## config.mk

```make
export PLATFORM = ihp-sg13g2
export DESIGN_NAME = automorphism_bram_ctrl
export DESIGN_NICKNAME = d
export VERILOG_FILES = /design/src/rtl/automorphism_pkg.sv /design/src/rtl/mod_negate.sv /design/src/rtl/automorphism_bram_ctrl.sv
export SDC_FILE = /design/constraint.sdc
export NUM_CORES = 1
export LEC_CHECK = 0
export BUFFER_PORTS_ARGS = -buffer_cell sg13g2_buf_2
export CAP_MARGIN = 15
export CORE_UTILIZATION = 50
export CTS_BUF_LIST = sg13g2_buf_8
export CTS_CLUSTER_DIAMETER = 40
export CTS_CLUSTER_SIZE = 7
export DETAILED_ROUTE_END_ITERATION = 6
export GPL_ROUTABILITY_DRIVEN = 0
export PLACE_DENSITY = 0.82
export SLEW_MARGIN = 20
export SYNTH_ARGS = -nofsm -noshare
export SYNTH_HDL_FRONTEND = slang
export SYNTH_SLANG_ARGS = --single-unit
```

## constraint.sdc

```tcl
create_clock -name clk -period 2.8 [get_ports clk]
set_input_delay 0 -clock clk [delete_from_list [all_inputs] [get_ports clk]]
set_output_delay 0 -clock clk [all_outputs]
set_load 0.02 [all_outputs]
```

## src/rtl/automorphism_pkg.sv

```systemverilog
// Shared types and default sizing for the Galois automorphism BRAM controller.
// HLEN_DEF is the default bank address width; the other constants follow from it.
package automorphism_pkg;

   typedef enum logic [1:0] {
      IDLE = 2'd0,
      LOAD = 2'd1,
      AUTO = 2'd2,
      OUT  = 2'd3
   } state_t;

   localparam int HLEN_DEF = 7;
   localparam int DEPTH    = 1 << HLEN_DEF;
   localparam int N        = 2 * DEPTH;
   localparam int KW       = HLEN_DEF + 2;

   function automatic int depth_of(input int hlen);
      return 1 << hlen;
   endfunction

endpackage

```

## src/rtl/mod_negate.sv

```systemverilog
// Modular negation of one coefficient: zero stays zero, otherwise modulus - x.
module mod_negate #(
   parameter int DLEN = 32
) (
   input  logic [DLEN-1:0] modulus,
   input  logic [DLEN-1:0] x,
   output logic [DLEN-1:0] y
);

   assign y = (x == '0) ? '0 : (modulus - x);

endmodule

```

## src/rtl/automorphism_bram_ctrl.sv

```systemverilog
// Applies the negacyclic Galois automorphism X -> X^k to a coefficient vector.
// Banks 0/1 hold the even/odd input halves, banks 2/3 hold the even/odd permuted result.
module automorphism_bram_ctrl
   import automorphism_pkg::*;
#(
   parameter int DLEN = 32,
   parameter int HLEN = HLEN_DEF
) (
   input  logic              clk,
   input  logic              reset_n,
   input  logic              start,
   input  logic [HLEN+1:0]   galois_k,
   input  logic [DLEN-1:0]   modulus,
   input  logic              in_valid,
   output logic              in_ready,
   input  logic [DLEN-1:0]   in_even,
   input  logic [DLEN-1:0]   in_odd,
   output logic              out_valid,
   input  logic              out_ready,
   output logic [DLEN-1:0]   out_even,
   output logic [DLEN-1:0]   out_odd,
   output logic              busy,
   output logic              done,
   output logic              err,
   output logic [3:0]        bram_en,
   output logic [3:0]        bram_we,
   output logic [HLEN-1:0]   bram_addr_a [4],
   output logic [HLEN-1:0]   bram_addr_b [4],
   output logic [DLEN-1:0]   bram_di_a [4],
   output logic [DLEN-1:0]   bram_di_b [4],
   input  logic [DLEN-1:0]   bram_do_a [4],
   output logic              bram_rst
);

   localparam int               BANK_DEPTH  = depth_of(HLEN);
   localparam logic [HLEN-1:0]  LAST_J      = '1;
   localparam logic [HLEN+1:0]  AUTO_RD_END = (HLEN+2)'(BANK_DEPTH);
   localparam logic [HLEN+1:0]  AUTO_LAST   = (HLEN+2)'(BANK_DEPTH + 1);
   localparam logic [HLEN:0]    DEPTH_P     = (HLEN+1)'(BANK_DEPTH);

   state_t            state;
   logic [HLEN+1:0]   k_q;
   logic [DLEN-1:0]   mod_q;
   logic [HLEN-1:0]   wr_cnt;
   logic [HLEN+1:0]   auto_cnt;
   logic [HLEN+1:0]   p_even;
   logic [HLEN+1:0]   p_odd;
   logic              wr_valid;
   logic [DLEN-1:0]   wr_data_e;
   logic [DLEN-1:0]   wr_data_o;
   logic [HLEN-1:0]   wr_addr_e;
   logic [HLEN-1:0]   wr_addr_o;
   logic [HLEN:0]     rd_ptr;
   logic [HLEN-1:0]   out_cnt;
   logic [DLEN-1:0]   neg_e;
   logic [DLEN-1:0]   neg_o;
   logic [HLEN+1:0]   step;
   logic              capture;
   logic              advance;

   // Destination indices live modulo 2N, which is exactly the natural wrap of HLEN+2 bits.
   assign step    = {k_q[HLEN:0], 1'b0};
   assign capture = (auto_cnt != '0) && (auto_cnt <= AUTO_RD_END);
   assign advance = !out_valid || out_ready;

   mod_negate #(.DLEN(DLEN)) u_neg_even (
      .modulus (mod_q),
      .x       (bram_do_a[0]),
      .y       (neg_e)
   );

   mod_negate #(.DLEN(DLEN)) u_neg_odd (
      .modulus (mod_q),
      .x       (bram_do_a[1]),
      .y       (neg_o)
   );

   always_ff @(posedge clk or negedge reset_n) begin
      if (!reset_n) begin
         state     <= IDLE;
         k_q       <= '0;
         mod_q     <= '0;
         wr_cnt    <= '0;
         auto_cnt  <= '0;
         p_even    <= '0;
         p_odd     <= '0;
         wr_valid  <= 1'b0;
         wr_data_e <= '0;
         wr_data_o <= '0;
         wr_addr_e <= '0;
         wr_addr_o <= '0;
         rd_ptr    <= '0;
         out_cnt   <= '0;
         in_ready  <= 1'b0;
         out_valid <= 1'b0;
         busy      <= 1'b0;
         done      <= 1'b0;
         err       <= 1'b0;
      end else begin
         done <= 1'b0;
         err  <= 1'b0;
         case (state)
            IDLE: begin
               if (start) begin
                  if (galois_k[0]) begin
                     k_q      <= galois_k;
                     mod_q    <= modulus;
                     wr_cnt   <= '0;
                     in_ready <= 1'b1;
                     busy     <= 1'b1;
                     state    <= LOAD;
                  end else begin
                     err <= 1'b1;
                  end
               end
            end
            LOAD: begin
               if (in_valid && in_ready) begin
                  wr_cnt <= wr_cnt + 1'b1;
                  if (wr_cnt == LAST_J) begin
                     in_ready <= 1'b0;
                     auto_cnt <= '0;
                     p_even   <= '0;
                     p_odd    <= k_q;
                     wr_valid <= 1'b0;
                     state    <= AUTO;
                  end
               end
            end
            AUTO: begin
               // Second pipeline stage: fold indices >= N back into range with a negation.
               auto_cnt <= auto_cnt + 1'b1;
               wr_valid <= capture;
               if (capture) begin
                  wr_data_e <= p_even[HLEN+1] ? neg_e : bram_do_a[0];
                  wr_data_o <= p_odd[HLEN+1]  ? neg_o : bram_do_a[1];
                  wr_addr_e <= p_even[HLEN:1];
                  wr_addr_o <= p_odd[HLEN:1];
                  p_even    <= p_even + step;
                  p_odd     <= p_odd + step;
               end
               if (auto_cnt == AUTO_LAST) begin
                  wr_valid  <= 1'b0;
                  rd_ptr    <= '0;
                  out_cnt   <= '0;
                  out_valid <= 1'b0;
                  state     <= OUT;
               end
            end
            OUT: begin
               if (advance) begin
                  if (rd_ptr < DEPTH_P) begin
                     rd_ptr <= rd_ptr + 1'b1;
                  end
                  out_valid <= (rd_ptr < DEPTH_P);
               end
               if (out_valid && out_ready) begin
                  out_cnt <= out_cnt + 1'b1;
                  if (out_cnt == LAST_J) begin
                     out_valid <= 1'b0;
                     busy      <= 1'b0;
                     done      <= 1'b1;
                     state     <= IDLE;
                  end
               end
            end
            default: state <= IDLE;
         endcase
      end
   end

   always_ff @(posedge clk or negedge reset_n) begin
      if (!reset_n) begin
         bram_rst <= 1'b1;
      end else begin
         bram_rst <= 1'b0;
      end
   end

   // Bank strobes decode straight from the registered state so writes never leak across phases.
   always_comb begin
      bram_en = '0;
      bram_we = '0;
      for (int b = 0; b < 4; b++) begin
         bram_addr_a[b] = '0;
         bram_di_a[b]   = '0;
      end
      case (state)
         LOAD: begin
            if (in_valid && in_ready) begin
               bram_en[1:0]   = 2'b11;
               bram_we[1:0]   = 2'b11;
               bram_addr_a[0] = wr_cnt;
               bram_addr_a[1] = wr_cnt;
               bram_di_a[0]   = in_even;
               bram_di_a[1]   = in_odd;
            end
         end
         AUTO: begin
            if (auto_cnt < AUTO_RD_END) begin
               bram_en[1:0]   = 2'b11;
               bram_addr_a[0] = auto_cnt[HLEN-1:0];
               bram_addr_a[1] = auto_cnt[HLEN-1:0];
            end
            if (wr_valid) begin
               bram_en[3:2]   = 2'b11;
               bram_we[3:2]   = 2'b11;
               bram_addr_a[2] = wr_addr_e;
               bram_addr_a[3] = wr_addr_o;
               bram_di_a[2]   = wr_data_e;
               bram_di_a[3]   = wr_data_o;
            end
         end
         OUT: begin
            if (advance) begin
               bram_en[3:2]   = 2'b11;
               bram_addr_a[2] = rd_ptr[HLEN-1:0];
               bram_addr_a[3] = rd_ptr[HLEN-1:0];
            end
         end
         default: begin
         end
      endcase
   end

   assign bram_addr_b = bram_addr_a;
   assign bram_di_b   = bram_di_a;
   assign out_even    = bram_do_a[2];
   assign out_odd     = bram_do_a[3];

endmodule

```

==> flow_metrics.tcl, run 1 <==
set metrics [dict create \
    diodes 0 \
    synthTopCellsByArea "dfrbpq_1 36%, buf_1 10%, o21ai_1 7.8%" \
    r2r-start "mod_q[8]" \
    cp_slowest_stage_delay_ns 0.27 \
    final_cells 2247 \
    worst_pin_slew_ns 0.5455 \
    initial_core_util_pct 50.90 \
    clockBufferDepth 3 \
    yosysWarnings 1 \
    antenna_found_initial 0 \
    dp_cells 2093 \
    cts_buffers 49 \
    critPathSlowestCell "dfrbpq_1" \
    well_tap_count 0 \
    grt-ovfl-total 0 \
    synth_cells 1843 \
    pwr-share-clk_pct 34.8 \
    finalSetupViolations 0 \
    period_needed_ns 2.468 \
    hold_violations 0 \
    drt_iter0_markers 944 \
    power_density_nw_per_um2 207.5 \
    synth_top_area_share_pct 35.80 \
    vias 13890 \
    synth_flop_cell "dfrbpq_1" \
    die_w_um 253.9 \
    postCtsSetupBuffers 0 \
    dpl.hpwl_um 53880 \
    post_drt_wl_per_cell_um 29.72 \
    grt_usage_pct 13.01 \
    rrSetupSlack_ns 0.33 \
    design.core.area_um2 47060 \
    switching_share_pct 19.42 \
    port_buffers 499 \
    outcome "finished, violations left" \
    p_int_uw 4874 \
    grt_max_degree 17 \
    max_cap_viol_count 0 \
    synth_area_um2 23950 \
    wl_metal2_um 33530 \
    clock-sinks 175 \
    yosysTopAreaCell "dfrbpq_1" \
    hold_path_class "input pin to output port" \
    max-vdd-ir-drop_mv 4.058 \
    crit_start "mod_q[8]" \
    areaGrowthSynthToFinish_pct 21.73 \
    cp_max_fo 8 \
    critPathArrivalTime_ns 2.65 \
    design_area_um2 29160 \
    r2r-end "wr_data_e[31]" \
    place_area_um2 26450 \
    crit_required_ns 2.98 \
    rsz0062_at_grt "no" \
    synth_cell_types 34 \
    clock_skew_ns 0.01198 \
    grt_pass1_wl_um 98790 \
    metal4_length_um 3232 \
    slew_violations 0 \
    drtPass1Iterations 5 \
    die-area_um2 64440 \
    cts.reportedPaths.clkPinSlew_ns 0.03 \
    drv_fanout 1 \
    ctsHtreeMaxLevel 5 \
    crit_end "wr_data_e[31]" \
    drcViolationCount 0 \
    endpoint_kind "flip-flop" \
    p_comb_share_pct 10.9 \
    ant_nets 0 \
    setup_tns_ns 0 \
    post-route-period-util_pct 88.14 \
    grt_pass1_vias 13550 \
    reg2regPathDepth 13 \
    viasPerCell 6.179 \
    rows 57 \
    cp-start-kind "flip-flop" \
    power_leakage_uw 1.336 \
    fp.dieH_um 253.9 \
    ys_ff_latch 175 \
    violations "max-fanout violations" \
    clkLatencyLatePin_ns 0.31 \
    layout_commonest_cell "buf_2" \
    tritoncts "done" \
    fillers 2458 \
    seqPwrFrac_pct 54.3 \
    p_sw_uw 1175 \
    worstSetupPathType "flip-flop to flip-flop" \
    pin_count 628 \
    path_cells "xor2_1 > nand3b_1 > nor4_1 > and4_1 > a21oi_2 > o21ai_1 > nand2_1 > a221oi_1 > a221oi_1 > o21ai_1 > or3_1 > nor2b_2 > nand4_1" \
    final_util_pct 61.96 \
    routed_wl_um 66770 \
    root_buffer "buf_8" \
    relSlewSlack_pct 78.24 \
    drive_above_1_share_pct 24.92 \
    nets 2472 \
    final_cell_mix "499 x buf_2, 206 x o21ai_1, 175 x dfrbpq_1" \
    avgSynthCellArea_um2 13.00 \
    syn_nets 2081 \
    fmax_mhz 405.2 \
    routed.top_layer "Metal5" \
    metal3WireLength_um 29940 \
    seq_area_frac_synth_pct 35.80 \
]
repair_timing:
item	4_1_cts	5_1_grt
hold buffers	90	0
resized for setup	0	0
endpoints found under the setup margin	0	0
endpoints found under the hold margin	92	0
kinds of logic (layout without fill, tap and decap cells):
family                 after synthesis  in the layout  share of synthesized area (%)
AND/OR/NAND/NOR                    636            636                          22.91
flip-flops                         175            175                          35.80
AO/OA/AOI/OAI                      403            403                          16.45
XOR/XNOR                           131            131                          7.940
other                                1              1                        0.03031
multiplexers                        34             34                          2.576
buffers and inverters              463            867                          14.29
cell type report:
class                      instances  area, um2  share of cell area (%)
multi-input combinational       1204      11950                   40.98
clock buffer                      49       1156                   3.964
timing repair buffer             715       6911                   23.70
clock inverter                    15      81.65                  0.2800
tie                                1      7.258                 0.02489
sequential                       175       8573                   29.40
inverter                          88      479.0                   1.643
worst max-delay path, delay by kind of cell (launching register included):
| family | cells | cell delay, ns |
|---|---|---|
| AOI/OAI and AO/OA | 5 | 0.90 |
| xor gates and xnor gates | 1 | 0.14 |
| DFF | 1 | 0.27 |
| and+or+nand+nor | 7 | 1.02 |
metal layers:
| layer | track usage [%] | vias to the layer above |
|---|---|---|
| Metal1 | - | 6789 |
| Metal2 | 32.21 | 6561 |
| Metal3 | 20.64 | 529 |
| Metal4 | 0.4100 | 6 |
| Metal5 | 0 | - |
power groups by stage:
| stage | sequential (uW) | combinational [uW] | clock [uW] |
|---|---|---|---|
| 2_1_floorplan | 3290 | 439 | 0 |
| 3_3_place_gp | 3310 | 551 | 0 |
| 3_5_place_dp | 3310 | 566 | 0 |
| 4_1_cts | 3280 | 650 | 2110 |
| 5_1_grt | 3290 | 715 | 2230 |
| 6_report | 3280 | 661 | 2100 |
worst min-delay path by stage:
stage          depth (start not counted)          start           end  slack, ns
2_1_floorplan                          1    galois_k[0]           err       0.05
3_3_place_gp                           0  bram_do_a[32]   out_even[0]    0.00008
3_5_place_dp                           0  bram_do_a[32]   out_even[0]    0.00008
4_1_cts                                0  bram_do_a[32]   out_even[0]    0.00008
5_1_grt                                0  bram_do_a[20]   out_odd[20]     0.0001
6_report                               0  bram_do_a[53]  out_even[21]    0.00002
per-stage QoR:
step	total power, uW	setup WS (ns)	hold WS, ns
2_1_floorplan	3729	0.7430	0.05278
3_3_place_gp	3859	0.5489	0.00007988
3_5_place_dp	3877	0.4012	0.00007988
4_1_cts	6044	0.3928	0.00007988
5_1_grt	6228	0.1937	0.0001301
6_report	6050	0.3320	0.00001644
flip-flops by register name, indices dropped and copies added (netlist names), 8 cells and up:
name and cells:
k_q 9, wr_data_e 32, mod_q 32, wr_data_o 32
p_odd 8, rd_ptr 8, auto_cnt 9, p_even 8
synthesized netlist by cell type, types with 8 or more instances:
master / instances
nand3b_1: 8
a21oi_1: 82
and2_1: 143
nor4_1: 21
a22oi_1: 86
dfrbpq_1: 175
a21o_1: 15
a221oi_1: 11
nand2b_1: 40
nand4_1: 16
o21ai_1: 206
buf_1: 344
nor2b_1: 44
mux2_1: 34
nor3_1: 15
buf_2: 18
and3_1: 14
nand2_1: 169
nor2_1: 111
xnor2_1: 85
inv_1: 88
xor2_1: 46
nand3_1: 29
or3_1: 8
(Power assumes the default switching activity.)
==> inputs of run 2 (changes only) <==
--- a/config.mk
+++ b/config.mk
@@ -13,8 +13,9 @@
 export CTS_CLUSTER_SIZE = 7
 export DETAILED_ROUTE_END_ITERATION = 6
 export GPL_ROUTABILITY_DRIVEN = 0
-export PLACE_DENSITY = 0.82
+export PLACE_DENSITY = 0.8
 export SLEW_MARGIN = 20
 export SYNTH_ARGS = -nofsm -noshare
 export SYNTH_HDL_FRONTEND = slang
+export SYNTH_HIERARCHICAL = 1
 export SYNTH_SLANG_ARGS = --single-unit
==> run 2 against run 1 <==
Effect of this change:
- the run still ends with max-fanout violations unresolved
- area after synthesis rose by 12%
- critical endpoint unchanged
- core utilization fell by 0.21 points
- critical path depth rose by 1
- global-route usage rose by 0.14 points
- first-iteration DRC count rose by 43%
- routed wire length rose by 11%
- clock skew barely moved
- largest power group is now combinational logic
- via count rose by 14%
- combinational power rose to 13 times the previous value
- power rose to 2.7 times the previous value
- fmax fell by 4.5%
==> flow_metrics.tcl, run 2 <==
set metrics [dict create \
    post-route-period-util_pct 92.28 \
    cts.reportedPaths.clkPinSlew_ns 0.03 \
    drt_iter0_markers 1349 \
    drcViolationCount 0 \
    violations "max-fanout violations" \
    syn_nets 2346 \
    power_density_nw_per_um2 505.5 \
    crit_required_ns 2.98 \
    yosysTopAreaCell "dfrbpq_1" \
    dpl.hpwl_um 59650 \
    cts_buffers 49 \
    setup_tns_ns 0 \
    slew_violations 0 \
    relSlewSlack_pct 73.79 \
    areaGrowthSynthToFinish_pct 20.87 \
    finalSetupViolations 0 \
    endpoint_kind "flip-flop" \
    reg_top3 "mod_q (32), wr_data_e (32), wr_data_o (32)" \
    rows 60 \
    drtPass1Iterations 7 \
    period_needed_ns 2.584 \
    worst_pin_slew_ns 0.6572 \
    yosysMostFrequentCell "buf_1" \
    vias 15840 \
    postCtsSetupBuffers 0 \
    final_cell_mix "506 x buf_2, 189 x o21ai_1, 185 x nand2_1" \
    die-area_um2 70920 \
    grt-ovfl-total 0 \
    grt_usage_pct 13.15 \
    synth-compound-area-share_pct 16.31 \
    power_leakage_uw 1.483 \
    rsz0062_at_grt "no" \
    viasPerCell 6.164 \
    hold_violations 0 \
    synth-simple-area-share_pct 28.01 \
    routed_wl_um 74070 \
    metal4_length_um 5382 \
    well_tap_count 0 \
    layout_commonest_cell "buf_2" \
    pin_count 628 \
    synth_area_um2 26750 \
    clock-sinks 175 \
    ant_nets 0 \
    hold_path_class "input pin to output port" \
    ys_ff_latch 175 \
    fillers 2761 \
    cp_max_fo 6 \
    seq_area_frac_synth_pct 32.05 \
    fp.dieH_um 266.3 \
    nets 2795 \
    yosysWarnings 5 \
    diodes 0 \
    critPathArrivalTime_ns 2.77 \
    synth_cell_types 39 \
    synth_flop_cell "dfrbpq_1" \
    grt_pass1_wl_um 109700 \
    synth_comb_area_leader "simple AND/OR/NAND/NOR gates" \
    synthTopCellsByArea "dfrbpq_1 32%, buf_1 8.0%, o21ai_1 6.4%" \
    initial_core_util_pct 51.09 \
    max-vdd-ir-drop_mv 7.296 \
    port_buffers 499 \
    drv_fanout 1 \
    synthXorXnorAreaFrac_pct 6.294 \
    metal3WireLength_um 33040 \
    worst_slack_ns 0.2160 \
    design.core.area_um2 52360 \
    max_cap_viol_count 0 \
    clock_skew_ns 0.01202 \
    outcome "finished, violations left" \
    grt_pass1_vias 15460 \
    ys_top_cells_by_count "295 x buf_1, 189 x o21ai_1, 185 x nand2_1, 182 x and2_1, 175 x dfrbpq_1" \
    root_buffer "buf_8" \
    fmax_mhz 387.0 \
    ctsHtreeMaxLevel 5 \
    avgSynthCellArea_um2 12.69 \
    post_drt_wl_per_cell_um 28.82 \
    antenna_found_initial 0 \
    muxShareOfSynthArea_pct 3.595 \
    synth_top_area_share_pct 32.05 \
    synth_cells 2108 \
    pre_cts_slack_ns 0.2901 \
    wl_metal2_um 35650 \
    die_w_um 266.3 \
    grt_max_degree 17 \
    worstSetupPathType "flip-flop to flip-flop" \
    drive_above_1_share_pct 22.84 \
    cp-start-kind "flip-flop" \
    clockBufferDepth 3 \
    tritoncts "done" \
    clkLatencyLatePin_ns 0.31 \
]
-- run 2: worst max-delay path, cell delays in order (launching register included) --
cell and delay, ns:
dfrbpq_1 0.21, nor2b_2 0.11, a221oi_1 0.21, a21oi_1 0.19, a21oi_1 0.12, and4_1 0.21, o21ai_1 0.14, a221oi_1 0.35
nand4_1 0.22, nand4_1 0.09, o21ai_1 0.12, o21ai_1 0.14, mux2_1 0.19, a21oi_1 0.09, o21ai_1 0.07
-- run 2: cells by family after synthesis --
logic type                count (synthesis)
AOI/OAI and AO/OA                       438
xor gates and xnor gates                116
buffers and inverters                   473
DFF                                     175
muxes                                    53
other                                     1
and+or+nand+nor                         852
-- run 2: cell type report --
cell class / instances / area [um2] / share of cell area, %
Timing Repair Buffer: 762 / 7415 / 22.93
Multi-Input combinational cell: 1459 / 14500 / 44.85
Sequential cell: 175 / 8573 / 26.51
Inverter: 109 / 600.6 / 1.857
Tie cell: 1 / 7.258 / 0.02245
Clock inverter: 15 / 81.65 / 0.2525
Clock buffer: 49 / 1156 / 3.574
-- run 2: worst paths after layout --
kind                                from            end  slack (ns)  cells after the start
min                        bram_do_a[57]   out_even[25]     0.00002                      0
min reg2reg                 wr_addr_e[1]   wr_addr_e[1]        0.28                      2
max reg2reg                     mod_q[3]  wr_data_e[31]        0.22                     14
max                             mod_q[3]  wr_data_e[31]        0.22                     14
min in group asynchronous        reset_n   wr_data_o[2]        0.31                      2
max in group asynchronous        reset_n       p_odd[8]        1.55                      6
-- run 2: through the flow --
stage	power, uW	utilization [%]	hold slack (ns)	instances	cell area, um2
after floorplan	12120	-	0.05631	2108	26750
after global placement	13710	56.14	0.00007988	2402	29400
after detailed placement	14010	56.14	0.00007988	2402	29400
after CTS	16250	61.75	0.00007988	2570	32330
after global routing	17420	61.75	0.0001300	2570	32330
final	16340	61.75	0.00001603	2570	32330
-- run 2: repair_timing --
item	in CTS	in global routing
hold buffers	104	0
hold endpoints to repair	106	0
endpoints found under the setup margin	0	0
resized for setup	0	0
-- run 2: where the power goes --
group / internal, uW / switching, uW
clock: 1300 / 804
sequential: 5030 / 671
combinational: 3500 / 5040
total: 9830 / 6510
-- run 2: layer usage --
layer | GRT usage, % | share of wire, % | vias to the layer above
Metal3 | 21.02 | 45 | 753
Metal2 | 31.19 | 48 | 7274
Metal1 | - | - | 7809
Metal5 | 0 | 0.0068 | -
Metal4 | 1.502 | 7.3 | 6
==> inputs of run 3 (changes only) <==
--- a/config.mk
+++ b/config.mk
@@ -9,7 +9,7 @@
 export CAP_MARGIN = 15
 export CORE_UTILIZATION = 50
 export CTS_BUF_LIST = sg13g2_buf_8
-export CTS_CLUSTER_DIAMETER = 40
+export CTS_CLUSTER_DIAMETER = 60
 export CTS_CLUSTER_SIZE = 7
 export DETAILED_ROUTE_END_ITERATION = 6
 export GPL_ROUTABILITY_DRIVEN = 0
==> constraint.sdc (replaced) <==
create_clock -name clk -period 2.8 [get_ports clk]
set_input_delay 0.42 -clock clk [delete_from_list [all_inputs] [get_ports clk]]
set_output_delay 0.42 -clock clk [all_outputs]
set_load 0.02 [all_outputs]
==> run 3 against run 2 <==
Effect of this change:
- the run still ends with max-fanout violations unresolved
- first-iteration DRC count down 16%
- fmax down 0.87%
- combinational power down 0.9%
- count of clock-buffer cells in the layout unchanged
- power down 0.15%
- die area unchanged
- final cell count down 3.5%
- critical path type unchanged
- critical endpoint unchanged
- largest cell class unchanged
==> flow_metrics.tcl, run 3 (synthesized netlist as in run 2, its figures left out) <==
set metrics [dict create \
    min_from "galois_k[0]" \
    die-area_um2 70920 \
    cp_max_fo 8 \
    finalSetupViolations 0 \
    hold_path_class "input pin to flip-flop" \
    reg2regPathDepth 15 \
    rrSetupSlack_ns 0.19 \
    design.core.area_um2 52360 \
    cts_buffers 49 \
    dp_cells 2413 \
    p_comb_share_pct 51.9 \
    grt_pass1_vias 14960 \
    drt_iter0_markers 1134 \
    clockBufferDepth 3 \
    power_uw 16320 \
    tritoncts "done" \
    max-vdd-ir-drop_mv 26.92 \
    p_sw_uw 6524 \
    p_int_uw 9794 \
    die_w_um 266.3 \
    port_buffers 499 \
    min_to "err" \
    diodes 0 \
    grt_usage_pct 12.85 \
    root_buffer "buf_8" \
    grt-ovfl-total 0 \
    rows 60 \
    cts.reportedPaths.clkPinSlew_ns 0.03 \
    nets 2705 \
    hold_violations 0 \
    holdPathStages 2 \
    final_cells 2480 \
    drtPass1Iterations 5 \
    violations "max-fanout violations" \
    antenna_found_initial 0 \
    reg_top3 "mod_q (32), wr_data_e (32), wr_data_o (32)" \
    outcome "finished, violations left" \
    seqPwrFrac_pct 35.2 \
    post-route-period-util_pct 93.09 \
    drv_fanout 1 \
    initial_core_util_pct 51.09 \
    crit_required_ns 2.98 \
    cp-start-kind "flip-flop" \
    slew_violations 0 \
    drcViolationCount 0 \
    areaGrowthSynthToFinish_pct 14.91 \
    ctsHtreeMaxLevel 5 \
    relSlewSlack_pct 79.35 \
    viasPerCell 6.207 \
    pin_count 628 \
    grt_pass1_wl_um 106900 \
    fp.dieH_um 266.3 \
    setup_tns_ns 0 \
    period_needed_ns 2.607 \
    critPathArrivalTime_ns 2.79 \
    routed_wl_um 72550 \
    critPathSlowestCell "a221oi_1" \
    hold-worst-slack_ns 0.2389 \
    crit_buf_inv 2 \
    power_leakage_uw 1.535 \
    final_util_pct 58.70 \
    path_cells "inv_1 > a221oi_1 > or2_1 > nor3_1 > and4_1 > o21ai_1 > a221oi_1 > buf_1 > nand4_1 > nand3_1 > o21ai_1 > o21ai_1 > mux2_1 > a21oi_1 > o21ai_1" \
    clkLatencyLatePin_ns 0.31 \
    endpoint_kind "flip-flop" \
    worstSetupPathType "flip-flop to flip-flop" \
    layout_commonest_cell "buf_2" \
    clock_skew_ns 0.008815 \
    post_drt_wl_per_cell_um 29.25 \
    power_density_nw_per_um2 530.9 \
    r2r-end "wr_data_e[31]" \
    path_delay_family "compound AO/OA/AOI/OAI gates" \
    ant_nets 0 \
    clock-sinks 175 \
    drive_above_1_share_pct 23.51 \
    dpl.hpwl_um 60550 \
    final_cell_mix "501 x buf_2, 189 x o21ai_1, 185 x nand2_1" \
    switching_share_pct 39.98 \
    cp_common_cell "o21ai_1" \
    cp_slowest_stage_delay_ns 0.36 \
    vias 15390 \
    r2r-start "mod_q[21]" \
    worst_pin_slew_ns 0.5178 \
    pwr-share-clk_pct 12.9 \
    fmax_mhz 383.6 \
    grt_max_degree 17 \
    max_cap_viol_count 0 \
    fillers 2923 \
    well_tap_count 0 \
]
-- run 3: cell types whose count changed in the layout (fill, tap and decap cells not counted) --
cell | before | now
nor4_1 | 25 | 24
dlygate4sd3_1 | 104 | 0
buf_1 | 150 | 169
buf_2 | 506 | 501
nor4_2 | 3 | 4
-- run 3: layer usage --
layer   wire [um]  GRT usage (%)  share of wire, %
Metal2      35520          30.21                49
Metal4       4393          1.575               6.1
Metal3      32600          20.64                45
Metal5         36              0             0.050
-- run 3: worst max-delay path by stage --
stage | start | endpoint | slack [ns] | depth (start not counted)
global placement | bram_do_a[106] | wr_data_e[31] | 0.13 | 15
detailed placement | bram_do_a[106] | wr_data_e[31] | -0.01 | 15
global route | mod_q[6] | wr_data_e[31] | -0.005 | 14
CTS | mod_q[21] | wr_data_e[31] | 0.23 | 14
finish | mod_q[21] | wr_data_e[31] | 0.19 | 15
floorplan | bram_do_a[106] | wr_data_e[31] | 0.49 | 16
-- run 3: final cells by class --
type / instances / area [um2] / share of cell area [%]
Clock buffer: 49 / 1156 / 3.760
Clock inverter: 15 / 81.65 / 0.2656
Inverter: 109 / 600.6 / 1.954
Multi-Input combinational cell: 1459 / 14510 / 47.21
Sequential cell: 175 / 8573 / 27.89
Tie cell: 1 / 7.258 / 0.02361
Timing Repair Buffer: 672 / 5810 / 18.90
-- run 3: worst register-to-register path, delay by kind of cell, from the launching register on --
kind | cells | stage delay [ns]
and+or+nand+nor | 5 | 0.74
AOI/OAI and AO/OA | 7 | 1.00
buffers and inverters | 2 | 0.29
muxes | 1 | 0.18
DFF | 1 | 0.26
-- run 3: repair_timing --
action                                  4_1_cts  5_1_grt
setup buffers                                 0        3
resized for setup                             0        1
endpoints found under the setup margin        0        3
hold endpoints to repair                      0        0
hold buffers                                  0        0
-- run 3: power groups by stage --
stage / clock (uW) / combinational [uW] / sequential, uW
after floorplan: 0 / 6650 / 5470
after global placement: 0 / 8060 / 5730
after detailed placement: 0 / 8350 / 5770
after CTS: 2130 / 8390 / 5740
after global routing: 2240 / 9310 / 5860
final: 2110 / 8460 / 5750
-- run 3: per-stage QoR --
step	setup WS, ns	instance area (um2)
detailed placement	-0.009917	29470
global route	-0.004990	30740
CTS	0.2330	30710
finish	0.1934	30740
floorplan	0.4903	26750
global placement	0.1319	29470
